<file path="src/rtl/ysyx_23060240_ifu.sv">
// Instruction fetch unit: holds the PC, issues one imem fetch at a time and
// hands {pc, inst, err} to decode, honouring redirects from branch resolution.
module ysyx_23060240_ifu #(
    parameter int unsigned          XLEN     = 32,
    parameter logic [XLEN-1:0]      RESET_PC = 32'h8000_0000
) (
    input  logic            clk,
    input  logic            rst_n,
    input  logic            redirect_valid,
    input  logic [XLEN-1:0] redirect_pc,
    output logic            imem_req_valid,
    input  logic            imem_req_ready,
    output logic [XLEN-1:0] imem_req_addr,
    input  logic            imem_rsp_valid,
    input  logic [31:0]     imem_rsp_data,
    input  logic            imem_rsp_err,
    output logic            out_valid,
    input  logic            out_ready,
    output logic [XLEN-1:0] out_pc,
    output logic [31:0]     out_inst,
    output logic            out_err
);

    localparam int unsigned INST_W = 32;

    typedef enum logic [1:0] {
        S_REQ  = 2'd0,
        S_WAIT = 2'd1,
        S_DROP = 2'd2,
        S_HOLD = 2'd3
    } state_e;

    state_e            state_q, state_d;
    logic [XLEN-1:0]   pc_q, pc_d;
    logic [XLEN-1:0]   out_pc_q, out_pc_d;
    logic [INST_W-1:0] out_inst_q, out_inst_d;
    logic              out_err_q, out_err_d;

    logic aligned_c;
    logic req_fire_c;

    // Handshake outputs are combinational; a redirect suppresses delivery in the same cycle.
    assign aligned_c      = (pc_q[1:0] == 2'b00);
    assign imem_req_valid = rst_n && (state_q == S_REQ) && aligned_c;
    assign imem_req_addr  = pc_q;
    assign req_fire_c     = imem_req_valid && imem_req_ready;
    assign out_valid      = (state_q == S_HOLD) && !redirect_valid;
    assign out_pc         = out_pc_q;
    assign out_inst       = out_inst_q;
    assign out_err        = out_err_q;

    always_comb begin
        state_d    = state_q;
        pc_d       = pc_q;
        out_pc_d   = out_pc_q;
        out_inst_d = out_inst_q;
        out_err_d  = out_err_q;

        if (redirect_valid) begin
            pc_d = redirect_pc;
        end

        unique case (state_q)
            S_REQ: begin
                if (req_fire_c) begin
                    state_d = redirect_valid ? S_DROP : S_WAIT;
                end else if (!aligned_c && !redirect_valid) begin
                    // Misaligned PC never reaches imem; deliver a fault instead.
                    state_d    = S_HOLD;
                    out_pc_d   = pc_q;
                    out_inst_d = '0;
                    out_err_d  = 1'b1;
                end
            end
            S_WAIT: begin
                if (redirect_valid) begin
                    state_d = imem_rsp_valid ? S_REQ : S_DROP;
                end else if (imem_rsp_valid) begin
                    state_d    = S_HOLD;
                    out_pc_d   = pc_q;
                    out_inst_d = imem_rsp_data;
                    out_err_d  = imem_rsp_err;
                end
            end
            S_DROP: begin
                if (imem_rsp_valid) begin
                    state_d = S_REQ;
                end
            end
            S_HOLD: begin
                if (redirect_valid) begin
                    state_d = S_REQ;
                end else if (out_ready) begin
                    state_d = S_REQ;
                    pc_d    = pc_q + XLEN'(4);
                end
            end
            default: state_d = S_REQ;
        endcase
    end

    always_ff @(posedge clk or negedge rst_n) begin
        if (!rst_n) begin
            state_q    <= S_REQ;
            pc_q       <= RESET_PC;
            out_pc_q   <= '0;
            out_inst_q <= '0;
            out_err_q  <= 1'b0;
        end else begin
            state_q    <= state_d;
            pc_q       <= pc_d;
            out_pc_q   <= out_pc_d;
            out_inst_q <= out_inst_d;
            out_err_q  <= out_err_d;
        end
    end

endmodule

</file>
<file path="config.mk">
export PLATFORM = ihp-sg13g2
export DESIGN_NAME = ysyx_23060240_ifu
export DESIGN_NICKNAME = d
export VERILOG_FILES = /design/src/rtl/ysyx_23060240_ifu.sv
export SDC_FILE = /design/constraint.sdc
export NUM_CORES = 1
export LEC_CHECK = 0
export ABC_CLOCK_PERIOD_IN_PS = 1900
export BUFFER_PORTS_ARGS = -buffer_cell sg13g2_buf_4
export CORE_AREA = 18 18 148 151
export DETAILED_ROUTE_END_ITERATION = 6
export DIE_AREA = 0 0 166 169
export GPL_TIMING_DRIVEN = 0
export HOLD_SLACK_MARGIN = 0.15
export MAX_ROUTING_LAYER = Metal4
export PLACE_DENSITY = 0.89
export SETUP_SLACK_MARGIN = 0.4
export SLEW_MARGIN = 25
export SYNTH_ARGS = -nofsm -noshare
export SYNTH_HDL_FRONTEND = slang
export SYNTH_SLANG_ARGS = --single-unit
</file>
<file path="constraint.sdc">
create_clock -name clk -period 1.9 [get_ports clk]
set_clock_uncertainty 0.1 [all_clocks]
set_input_delay 0.19 -clock clk [delete_from_list [all_inputs] [get_ports clk]]
set_output_delay 0.19 -clock clk [all_outputs]
set_load 0.05 [all_outputs]
</file>
# ---- After elaboration in Yosys (flattened, before gate mapping)
# Index checks and enable logic that the tools add are counted.
dict set report totals {
  register_bits 99
}
dict set report op_classes {
  addsub 1
  eq_ne 11
  mux 29
  reduce_logical 12
}
# operator n
set op_table {}
lappend op_table {{2-to-1 mux 32 bit} 12}
lappend op_table {{one-hot mux 32 bit (2 select lines)} 2}
lappend op_table {{adder 32 x 3 -> 32 bit, second input constant} 1}
lappend op_table {{2-to-1 mux 2 bit} 9}
lappend op_table {{!= test 2 bit, second input constant} 4}
lappend op_table {{one-hot mux 2 bit (4 select lines)} 1}
lappend op_table {{!= test 3 bit, second input constant} 2}
lappend op_table {{logical AND 1 bit} 5}
lappend op_table {{AND reduction 5 bit} 1}
lappend op_table {{equality test 2 bit, second input constant} 2}
lappend op_table {{zero test 2 bit} 2}
lappend op_table {{2-to-1 mux 1 bit} 4}
lappend op_table {{AND reduction 4 bit} 1}
lappend op_table {{!= test 3 x 2 -> 1 bit, second input constant} 1}
lappend op_table {{equality test 2 x 1 -> 1 bit, second input constant} 1}
lappend op_table {{zero test 1 bit} 2}
lappend op_table {{!= test 2 x 1 -> 1 bit, second input constant} 1}
lappend op_table {{one-hot mux 1 bit (2 select lines)} 1}
lappend op_table {{nonzero test 2 bit} 1}

# ---- Depth between registers and ports, before layout
# Gate-level depths: netlist of the first run.
dict set report logic_depth {
  ltp_word 6
  depth_mapped 8
}

# ---- Worst setup path after synthesis of the first run
# Ideal clock, no wire load.
dict set report synth_timing {
  path_kind {reg-to-reg}
  start {register pc_q[4] (netlist: imem_req_addr[4])}
  end {register pc_q[30] (netlist: imem_req_addr[30])}
  t_arrival_ns 1.292
  required_ns 1.681
  slack_ns 0.389
  path_stages_with_launch 6
  n_path_buf 0
  cell_sequence {dfrbpq_1 > and4_2 > nand4_1 > nor4_2 > mux2_1 > a21o_1}
}
dict set report synth_via {
  elab_chain_len 4
}
# item line_no
set synth_lines {}
lappend synth_lines {{start, declared} 34} ;# logic [XLEN-1:0] pc_q, pc_d;
lappend synth_lines {{start signal, assigned} 111} ;# pc_q <= pc_d;
lappend synth_lines {{adder 32 x 3 -> 32 bit} 95} ;# pc_d = pc_q + XLEN'(4);
lappend synth_lines {{2-to-1 mux 32 bit} 93} ;# end else if (out_ready) begin
lappend synth_lines {{2-to-1 mux 32 bit} 91} ;# if (redirect_valid) begin
lappend synth_lines {{2-to-1 mux 32 bit} 63} ;# unique case (state_q)
lappend synth_lines {{via pc_d[30]} 34}
# The timed path passes the listed nets, and every way through them passes these cells.
# A chain may end at the register's enable or synchronous reset.

# ---- Worst setup path after layout of the first run
dict set report layout_timing {
  start {input port out_ready}
  end {register pc_q[30] (netlist: imem_req_addr[30])}
}
dict set report layout_via {
  elab_chain_len 3
}
# item line_no
set layout_lines {}
lappend layout_lines {{start, declared} 18} ;# input logic out_ready,
lappend layout_lines {{2-to-1 mux 32 bit} 93}
lappend layout_lines {{2-to-1 mux 32 bit} 91}
lappend layout_lines {{2-to-1 mux 32 bit} 63}
lappend layout_lines {{via pc_d[30]} 34}
# The timed path passes the listed nets, and every way through them passes these cells.

==> results of run 1 <==
layer usage:
| layer | GRT usage (%) | share of wire, % | vias up |
|---|---|---|---|
| Metal5 | - | 0 | - |
| Metal4 | 1.15 | 7.1 | 0 |
| Metal3 | 16.5 | 40 | 220 |
| Metal2 | 33.0 | 52 | 2220 |
| Metal1 | - | - | 2254 |
flip-flops by register name (all words and copies together), names as in the netlist:
register	flops
out_err	1
out_pc	32
state_q	2
out_inst	32
imem_req_addr	32
synth_stat cells:
master | n | area [sq um]
nor2_1 | 9 | 65.3
xor2_1 | 6 | 87.1
o21ai_1 | 75 | 680
a21oi_1 | 1 | 9.07
a21o_1 | 2 | 25.4
a221oi_1 | 1 | 14.5
mux2_1 | 26 | 472
and3_1 | 3 | 38.1
buf_1 | 22 | 160
nor4_1 | 3 | 32.7
buf_8 | 1 | 23.6
nor2b_1 | 4 | 36.3
nand3_1 | 7 | 63.5
and4_2 | 2 | 32.7
and2_1 | 6 | 54.4
xnor2_1 | 21 | 305
nand2b_1 | 3 | 27.2
and4_1 | 3 | 43.5
nand2_1 | 114 | 827
nor3_1 | 11 | 99.8
nor4_2 | 1 | 21.8
inv_1 | 13 | 70.8
buf_2 | 3 | 27.2
buf_4 | 2 | 29.0
dfrbpq_1 | 99 | 4850
a22oi_1 | 1 | 10.8
mux2_2 | 1 | 20.0
nand4_1 | 10 | 109
cells by family after synthesis:
logic type / after synthesis / synth area share (%)
DFF: 99 / 58.9
AOI/OAI and AO/OA: 80 / 8.99
muxes: 27 / 5.97
buffers and inverters: 41 / 3.77
and+or+nand+nor: 176 / 17.6
xor gates and xnor gates: 27 / 4.76
final timing paths:
kind,endpoint,cells past startpoint
max,imem_req_addr[30],8
min,imem_req_addr[29],5
max reg2reg,out_inst[20],10
min reg2reg,out_pc[22],2
max in group asynchronous,out_pc[20],5
min in group asynchronous,out_pc[19],3
layout make-up:
cell class | instances | area share (%)
buffer | 28 | 2.32
timing repair buffer | 303 | 32.7
multi-input combinational | 310 | 23.8
inverter | 13 | 0.538
sequential | 99 | 36.9
clock inverter | 13 | 0.538
clock buffer | 19 | 3.09
stage by stage:
stage / utilization [%] / cells / hold slack (ns) / TNS [ns]
finish: 79.0 / 785 / 0.172 / 0
global route: 79.0 / 785 / 0.167 / 0
CTS: 77.4 / 774 / 0.168 / 0
detailed placement: 66.1 / 662 / 0.179 / -0.0411
global placement: 64.2 / 619 / 0.175 / 0
floorplan: - / 450 / 0.185 / 0
power breakdown:
group | switching (mW) | internal [mW]
logic | 1.86 | 1.26
clock network | 0.558 | 0.668
registers | 0.301 | 3.69
repair_timing:
item | CTS | global route
resized for setup | 28 | 28
endpoints found under the setup margin | 67 | 65
hold buffers | 75 | 0
pin swaps | 6 | 13
setup buffers | 5 | 11
endpoints found under the hold margin | 73 | 0
critical path: cells and delay by family:
kind            cells  cell delay (ns)
compound gates      1             0.11
mux                 1             0.21
buf+inv             3             0.57
simple gates        3             0.53
==> summary.txt, run 1 <==
Outcome
  – Outcome: finished, violations left
  – Failing checks: max-fanout violations

Detailed routing
  – Metal4 WL: about 1800 microns
  – Routed wl Metal3: slightly above 10000 microns
  – Residual DRC: 0
  – DRT Pass-1 Iters: 4
  – Starting DRT DRC Count: approximately 320
  – Routed len/inst: about 33 microns
  – Routed via count: approximately 4.7k
  – WL Metal2: between 10000 and 15000 microns
  – Post-route ant nets: 0
  – Vias per inst: about 6
  – Post-Route WL: 25500 microns

Floorplanning
  – FP Rows: 34
  – DIE HEIGHT: approximately 170 microns
  – Core area: about 0.017 sq mm
  – Die area: approximately 0.028 sq mm
  – Tap Count: 0
  – Die X: between 150 and 200 microns
  – # IOs: 170
  – Initial Util: between 40% and 50%

Timing
  – Peak Freq: 668 MHz
  – Slew Viols, Final: 0
  – Period Utilization, post-route: between 70% and 80%
  – Slew at the pin closest to its max-slew limit: between 0.3 and 0.4 ns
  – Post-route setup slack: between 0.4 and 0.5 ns
  – Unrepaired setup endpoints after global routing: yes
  – Slew headroom: between 80 and 90%
  – Final setup fails: 0
  – Min Tclk post-route: about 1.5 ns
  – Max-fanout violation count: 1
  – Hold Fails Final Rpt: 0

Final layout
  – Commonest non-fill, non-tap cells in the layout: 177 x buf_4, 113 x nand2_1, 93 x dfrbpq_1
  – FF/Latch Area: roughly 0.0049 sq mm
  – Share of cells above drive strength 1: 29.7%
  – Finished Cell Area: between 0.01 and 0.015 sq mm
  – Multi-input logic area: between 0.003 and 0.004 sq mm
  – Area Growth Syn to Fin: 59.8%
  – Net count reported at finish: approximately 840
  – Commonest non-fill, non-tap cell in the layout: buf_4
  – Number of diodes: 0
  – Fill cells: 594

CTS
  – Clk sinks: 99
  – TritonCTS Buffers: 17
  – Clk root buf: buf_4
  – Htree depth: 4
  – CTS clk-pin slew, worst paths: 0.04 ns
  – Longest Clk Path Bufs: 2
  – CTS tree: built
  – Clock Latency Late Sink: roughly 0.33 ns

Critical path
  – Crit path from: out_ready
  – Crit. End Element: register
  – Critical path's slowest cell: dlygate4sd3_1
  – Worst reg2reg setup slack: 0.41 ns
  – Delay of the slowest critical-path stage: around 0.36 ns
  – Cells along the critical path: dlygate4sd3_1 > buf_4 > and4_2 > nand4_1 > buf_4 > nor4_2 > mux2_1 > a21o_1
  – Startpoint Class: input port
  – Worst path most repeated cell: buf_4
  – CP Class: input port to register
  – Worst Path Required: approximately 2 ns
  – CP Max Fanout: 4
  – Crit path DAT: about 1.6 ns
  – FF-to-FF Start: state_q[0]

Global route
  – Largest net degree at the start of global routing: 17
  – First-pass GRT wire length: ~38000 microns
  – Initial antenna violation count: 0
  – GRT Total Usage: between 15 and 20%
  – Vias in the first global route: 4771
  – Grt total ovfl: 0

Synth
  – Seq/Total Area, Yosys: between 50% and 60%
  – Post-Syn Area: about 0.008 sq mm
  – Synthesis-stage register bit count: 99
  – Post-Synthesis Cells: between 400 and 500
  – Distinct cells, synth: 28
  – Warnings, synthesis: 1
  – Post-synth net total: roughly 520
  – Syn avg cell area: ~18 sq um

Power and ir drop
  – Leakage: approximately 360 nW
  – Pwr dens: between 600 and 700 mW/mm^2
  – Total power: between 8 and 9 mW
  – Peak VDD IR: 15.3 mV

Flow run
  – Number of max-cap violations: 0

Placed design
  – HPWL Detailed: approximately 17000 microns
  – RD Place Congestion: 0.719
  – Port Buffers: approximately 170
  – Cell Area, Placed: about 0.011 sq mm
  – Placement Setup Slack: -0.0171 ns

Worst hold path
  – Hold crit path type: input port to register
  – Worst Min Path Start: redirect_valid
(Power assumes the default switching activity.)
==> run 2, diff against run 1 <==
ABC_CLOCK_PERIOD_IN_PS = 1300   (was 1900)
CORE_AREA = 18 18 153 156   (was 18 18 148 151)
DIE_AREA = 0 0 171 174   (was 0 0 166 169)
PLACE_DENSITY = 0.87   (was 0.89)
clock period = 1.3 ns   (was 1.9 ns; I/O delays follow)
==> summary.txt, run 2 (same netlist as run 1, synthesis figures left out) <==
Floorplanning
  – Core area: 0.0183 sq mm (+9.8%)
  – DIE HEIGHT: 174 microns (+3.0%)
  – FP Rows: 36 (+5.9%)
  – Die area: 0.0298 sq mm (+6.1%)
  – Tap Count: 0 (unchanged)
  – Die X: 171 microns (+3.0%)
  – # IOs: 170 (unchanged)
  – Initial Util: 45.0% (-4.4 points)

CTS
  – CTS tree: built
  – Htree depth: 4 (unchanged)
  – CTS clk-pin slew, worst paths: 0.04 ns (about the same)
  – TritonCTS Buffers: 17 (unchanged)
  – Clk root buf: buf_4
  – Clk sinks: 99 (unchanged)
  – Longest Clk Path Bufs: 2 (unchanged)
  – Clock Latency Late Sink: 0.35 ns (+0.02 ns)

Detailed routing
  – Residual DRC: 0 (unchanged)
  – Vias per inst: 6.60 (+10%)
  – Post-route ant nets: 0 (unchanged)
  – Post-Route WL: 37000 microns (+45%)
  – Starting DRT DRC Count: 673 (+110%)
  – WL Metal2: 18600 microns (+39%)
  – Routed len/inst: 41.4 microns (+28%)
  – Metal4 WL: 4090 microns (+130%)
  – Routed wl Metal3: 14300 microns (+38%)
  – DRT Pass-1 Iters: 4 (unchanged)
  – Routed via count: 5898 (+26%)

Final layout
  – Finished Cell Area: 0.0173 sq mm (+31%)
  – Util after Layout: 94.4% (+15 points)
  – Number of diodes: 0 (unchanged)
  – Commonest non-fill, non-tap cell in the layout: buf_8
  – Net count reported at finish: 951 (+13%)
  – Area Growth Syn to Fin: 110%
  – Share of cells above drive strength 1: 49.7% (+20 points)
  – Fill cells: 275 (-54%)
  – Commonest non-fill, non-tap cells in the layout: 145 x buf_8, 97 x dfrbpq_2, 93 x buf_1

Global route
  – Vias in the first global route: 5274 (+11%)
  – GRT Total Usage: 18.5% (+1.6 points)
  – Initial antenna violation count: 0 (unchanged)
  – Largest net degree at the start of global routing: 17 (unchanged)
  – Grt total ovfl: 0 (unchanged)
  – First-pass GRT wire length: 43800 microns (+16%)

Critical path
  – Worst Path Required: 1.40 ns (-0.62 ns)
  – Startpoint Class: input port
  – WP depth: 10 (+2)
  – Critical path's slowest cell: dlygate4sd3_1
  – Delay-heaviest family, CP: buffers and inverters
  – Worst r2r path cells: 9 (-1)
  – CP Class: input port to register
  – Crit. End Element: register
  – Worst path most repeated cell: buf_8
  – Crit path DAT: 1.76 ns (+0.14 ns)
  – CP Max Fanout: 4 (unchanged)
  – Worst path bufs/invs: 5 (+2)
  – Delay of the slowest critical-path stage: 0.43 ns (+0.07 ns)
  – Cells along the critical path: buf_4 > dlygate4sd3_1 > and4_2 > buf_8 > and2_1 > buf_8 > buf_8 > nand3_1 > xor2_1 > o21ai_1

Power and ir drop
  – Pwr dens: 902 mW/mm^2 (+42%)
  – Internal Power: 10.7 mW (+90%)
  – Net switching power: 4.92 mW (+81%)
  – Comb pwr share: 48.0% (+11 points)
  – Clock power share: 12.1% (-2.6 points)
  – Leakage: 361 nW (-1.0%)
  – Peak VDD IR: 16.2 mV (+6.1%)
  – Sw Share: 31.6% (-1.0 points)
  – Sequential Power Share: 39.9% (-7.9 points)

Placed design
  – Cell Area, Placed: 0.0116 sq mm (+5.7%)
  – RD Place Congestion: 0.730 (+1.5%)
  – HPWL Detailed: 17400 microns (+2.8%)
  – Port Buffers: 169 (unchanged)

Timing
  – Post-route setup slack: -0.364 ns (-0.766 ns)
  – Slew headroom: 88.4% (+1.6 points)
  – Max-fanout violation count: 1 (unchanged)
  – Peak Freq: 601 MHz
  – Hold Fails Final Rpt: 0 (unchanged)
  – Period Utilization, post-route: 128%
  – Slew Viols, Final: 0 (unchanged)
  – Slew at the pin closest to its max-slew limit: 0.292 ns (-0.0398 ns)
  – Unrepaired setup endpoints after global routing: yes
  – Min Tclk post-route: approximately 1.7 ns
  – Post-Route Setup TNS: -17.86 ns (-17.86 ns)
  – Final setup fails: 95 (+95)

Outcome
  – Outcome: finished, violations left
  – Failing checks: max-fanout violations, negative setup slack

Worst hold path
  – Hold path depth: 2 (-3)
  – Hold crit path type: register to register

Flow run
  – Number of max-cap violations: 0 (unchanged)
[run 2: cell count changes in the layout (fill, tap and decap cells not counted), sizes merged]
cell | previous run | this run
buf | 275 | 386
dlygate4sd3 | 75 | 72
[run 2: metal layers]
| metal | vias up | global-route usage, % | part of all wire [%] |
|---|---|---|---|
| Metal1 | 2476 | - | - |
| Metal2 | 2920 | 36.5 | 50 |
| Metal3 | 502 | 18.2 | 39 |
| Metal4 | 0 | 0.731 | 11 |
| Metal5 | - | - | 0 |
[run 2: layout make-up]
class | count | area (sq um) | share of cell area [%]
clock buffers | 19 | 406 | 2.36
repair buffers | 411 | 7680 | 44.5
flip-flops and latches | 99 | 5030 | 29.1
plain buffers | 28 | 688 | 3.98
multi-input cells | 310 | 3310 | 19.2
inverters | 13 | 76.2 | 0.442
clock inverters | 13 | 70.8 | 0.410
[run 2: final timing paths]
path	startpoint	to	slack [ns]
setup / recovery	out_ready	imem_req_addr[9]	-0.36
hold / removal	out_err	out_err	0.21
setup reg to reg	state_q[0]	imem_req_addr[9]	-0.30
hold reg to reg	out_err	out_err	0.21
max in group asynchronous	rst_n	imem_req_addr[13]	0.44
min in group asynchronous	rst_n	state_q[1]	0.22
[run 2: worst min-delay path, cell delays in order (launching register included)]
cell and delay, ns:
dfrbpq_2 0.20, nand2_1 0.04, o21ai_1 0.04
[run 2: repair_timing]
item / 4_1_cts / 5_1_grt
setup endpoints to repair: 210 / 198
endpoints found under the hold margin: 71 / 4
setup buffers: 48 / 79
hold buffers: 72 / 1
pin swaps: 29 / 39
resized for setup: 268 / 109
[run 2: power groups by stage]
stage / clock [mW] / sequential, mW / combinational, mW
2_1_floorplan: 0 / 7.24 / 1.24
3_3_place_gp: 0 / 5.83 / 4.22
3_5_place_dp: 0 / 5.87 / 4.42
4_1_cts: 1.81 / 6.08 / 6.06
5_1_grt: 1.99 / 6.25 / 7.71
6_report: 1.88 / 6.21 / 7.48
[run 2: per-stage QoR]
step	hold slack, ns	worst slack, ns	instances	total power, mW
global route	0.198	-0.366	893	16.0
CTS	0.195	-0.119	814	14.0
global placement	0.173	-0.133	619	10.1
detailed placement	0.176	-1.03	662	10.3
floorplan	0.127	-0.0769	450	8.48
finish	0.208	-0.364	893	15.6
==> run 3, diff against run 2 <==
--- a/config.mk
+++ b/config.mk
@@ -9,5 +9,5 @@
 export BUFFER_PORTS_ARGS = -buffer_cell sg13g2_buf_4
-export CORE_AREA = 18 18 153 156
+export CORE_AREA = 35 35 170 173
 export DETAILED_ROUTE_END_ITERATION = 6
-export DIE_AREA = 0 0 171 174
+export DIE_AREA = 0 0 205 208
 export GPL_TIMING_DRIVEN = 0
==> constraint.sdc (replaced) <==
create_clock -name clk -period 1.3 [get_ports clk]
set_clock_uncertainty 0.1 [all_clocks]
set_input_delay 0.065 -clock clk [delete_from_list [all_inputs] [get_ports clk]]
set_output_delay 0.065 -clock clk [all_outputs]
set_load 0.05 [all_outputs]
==> summary.txt, run 3 (same netlist as run 1, synthesis figures left out) <==
Floorplanning
  – Initial Util: 46.2% (+1.1 points)
  – DIE HEIGHT: 208 microns (+20%)
  – # IOs: 170 (unchanged)
  – Die X: 205 microns (+20%)
  – FP Rows: 35 (-2.8%)
  – Tap Count: 0 (unchanged)
  – Core area: 0.0178 sq mm (-2.4%)
  – Die area: 0.0426 sq mm (+43%)

Timing
  – Slew Viols, Final: 0 (unchanged)
  – Peak Freq: 619 MHz (+3.1%)
  – Worst hold slack: 0.170 ns (-0.0373 ns)
  – Max-fanout violation count: 1 (unchanged)
  – Unrepaired setup endpoints after global routing: yes
  – Slew headroom: 86.3% (-2.0 points)
  – Hold Fails Final Rpt: 0 (unchanged)
  – Post-route setup slack: -0.314 ns (+0.0495 ns)
  – Slew at the pin closest to its max-slew limit: 0.343 ns (+0.0513 ns)
  – Period Utilization, post-route: 124% (-3.8 points)
  – Final setup fails: 96 (+1.1%)
  – Min Tclk post-route: 1.61 ns (-0.0495 ns)

Outcome
  – Outcome: finished, violations left
  – Failing checks: max-fanout violations, negative setup slack

Power and ir drop
  – Clock power share: 13.2% (+1.1 points)
  – Sw Share: 32.1% (+0.53 points)
  – Leakage: 367 nW (+1.7%)
  – Sequential Power Share: 42.4% (+2.5 points)
  – Total power: 14.2 mW (-8.7%)
  – Comb pwr share: 44.5% (-3.5 points)
  – Net switching power: 4.56 mW (-7.2%)
  – Internal Power: 9.65 mW (-9.4%)
  – Pwr dens: 899 mW/mm^2 (-0.37%)
  – Peak VDD IR: 10.0 mV (-38%)

Final layout
  – Commonest non-fill, non-tap cells in the layout: 118 x buf_4, 98 x buf_8, 87 x nand2_1
  – Share of cells above drive strength 1: 43.4% (-6.3 points)
  – Number of diodes: 0 (unchanged)
  – Commonest non-fill, non-tap cell in the layout: buf_4
  – Net count reported at finish: 897 (-5.7%)
  – Area Growth Syn to Fin: 92.0%

Global route
  – Grt Metal3 use: 13.5% (-4.7 points)
  – Busiest grt layer: Metal2
  – GRT Total Usage: 13.0% (-5.4 points)
  – Largest net degree at the start of global routing: 17 (unchanged)
  – Grt total ovfl: 0 (unchanged)
  – First-pass GRT wire length: 43900 microns (+0.26%)
  – Metal2 Resource Use GR: 24.8% (-12 points)
  – GR Util Metal4: 0.755% (+0.024 points)
  – Initial antenna violation count: 0 (unchanged)
  – Vias in the first global route: 5009 (-5.0%)

Critical path
  – Delay-heaviest family, CP: buffers and inverters
  – Worst Path Required: 1.40 ns (about the same)
  – Crit. End Element: register
  – Crit path DAT: 1.71 ns (-0.05 ns)
  – Critical path's slowest cell: dfrbpq_2
  – Cells along the critical path: buf_8 > buf_16 > buf_8 > o21ai_1 > nand3_1 > buf_8 > buf_16 > buf_16 > buf_16 > buf_16 > buf_16 > o21ai_1
  – Startpoint Class: register
  – CP Class: register to register
  – FF-to-FF Start: state_q[0]
  – Worst path bufs/invs: 9 (+4)
  – Crit path from: state_q[0]
  – Worst path most repeated cell: buf_16
  – Delay of the slowest critical-path stage: 0.19 ns (-0.24 ns)
  – CP Max Fanout: 8 (+4)

CTS
  – Clk sinks: 99 (unchanged)
  – CTS clk-pin slew, worst paths: 0.04 ns (about the same)
  – CTS tree: built
  – Clock Latency Late Sink: 0.35 ns (about the same)
  – TritonCTS Buffers: 17 (unchanged)
  – Longest Clk Path Bufs: 2 (unchanged)
  – Clk root buf: buf_4
  – Htree depth: 4 (unchanged)

Detailed routing
  – Residual DRC: 0 (unchanged)
  – Routed len/inst: 42.2 microns (+1.7%)
  – DRT Pass-1 Iters: 5 (+1)
  – Vias per inst: 6.51 (-1.4%)
  – Routed via count: 5463 (-7.4%)
  – Post-Route WL: 35400 microns (-4.4%)
  – Starting DRT DRC Count: 520 (-23%)
  – Post-route ant nets: 0 (unchanged)

Placed design
  – Port Buffers: 169 (unchanged)
  – HPWL Detailed: 20500 microns (+18%)
  – RD Place Congestion: 0.730 (about the same)

Worst hold path
  – Hold crit path type: input port to asynchronous set/reset pin

Flow run
  – Number of max-cap violations: 0 (unchanged)
run 3: cell count changes in the layout (fill, tap and decap cells not counted), sizes merged:
cell,delta
dlygate4sd2,+1
buf,-57
dlygate4sd3,+2
run 3: through the flow:
step / instance area [sq um] / cells / setup TNS, ns / worst slack (ns) / util (%)
floorplan: 8850 / 450 / -0.199 / -0.0769 / -
global placement: 11300 / 619 / -0.722 / -0.128 / 63.3
detailed placement: 11600 / 662 / -52.69 / -1.02 / 65.1
CTS: 14700 / 802 / -9.00 / -0.166 / 82.5
global route: 15800 / 839 / -21.94 / -0.348 / 88.6
finish: 15800 / 839 / -18.67 / -0.314 / 88.6
run 3: what timing repair did:
action,4_1_cts,5_1_grt
hold endpoints to repair,70,13
gates resized for setup,134,105
hold buffers,72,4
gates cloned,0,0
setup endpoints to repair,117,185
pin swaps,19,22
setup buffers,36,34
run 3: worst register-to-register path, stage delays in order, from the launching register on:
cell	delay (ns)
dfrbpq_2	0.19
buf_8	0.08
buf_16	0.07
buf_8	0.08
o21ai_1	0.11
nand3_1	0.17
buf_8	0.13
buf_16	0.09
buf_16	0.08
buf_16	0.08
buf_16	0.07
buf_16	0.08
o21ai_1	0.15
run 3: power groups by stage:
stage	logic (mW)	registers, mW	clock network, mW
6_report	6.32	6.02	1.87
3_3_place_gp	4.32	5.83	0
3_5_place_dp	4.52	5.87	0
5_1_grt	6.58	6.07	2.00
4_1_cts	5.60	5.85	1.81
2_1_floorplan	1.24	7.24	0
run 3: routing by layer:
| layer | wire (microns) | part of all wire [%] |
|---|---|---|
| Metal4 | 3370 | 9.5 |
| Metal2 | 18100 | 51 |
| Metal3 | 13900 | 39 |
| Metal5 | 0 | 0 |
run 3: path summary, 6_finish.rpt:
path                            cells after the start  slack [ns]                 to
min in group clk                                    4        0.18       out_inst[31]
worst min register to register                      2        0.19        out_inst[4]
worst max register to register                     12       -0.31         out_pc[13]
worst min-delay path                                3        0.17  imem_req_addr[31]
max in group asynchronous                           6        0.49       out_inst[20]
worst max-delay path                               12       -0.31         out_pc[13]
run 3: layout make-up:
type / instances / area, sq um
Timing Repair Buffer: 357 / 6320
Sequential cell: 99 / 4930
Multi-Input combinational cell: 310 / 3310
Fill cell: 409 / 2030
Buffer: 28 / 697
Clock buffer: 19 / 406
Inverter: 13 / 72.6
Clock inverter: 13 / 70.8
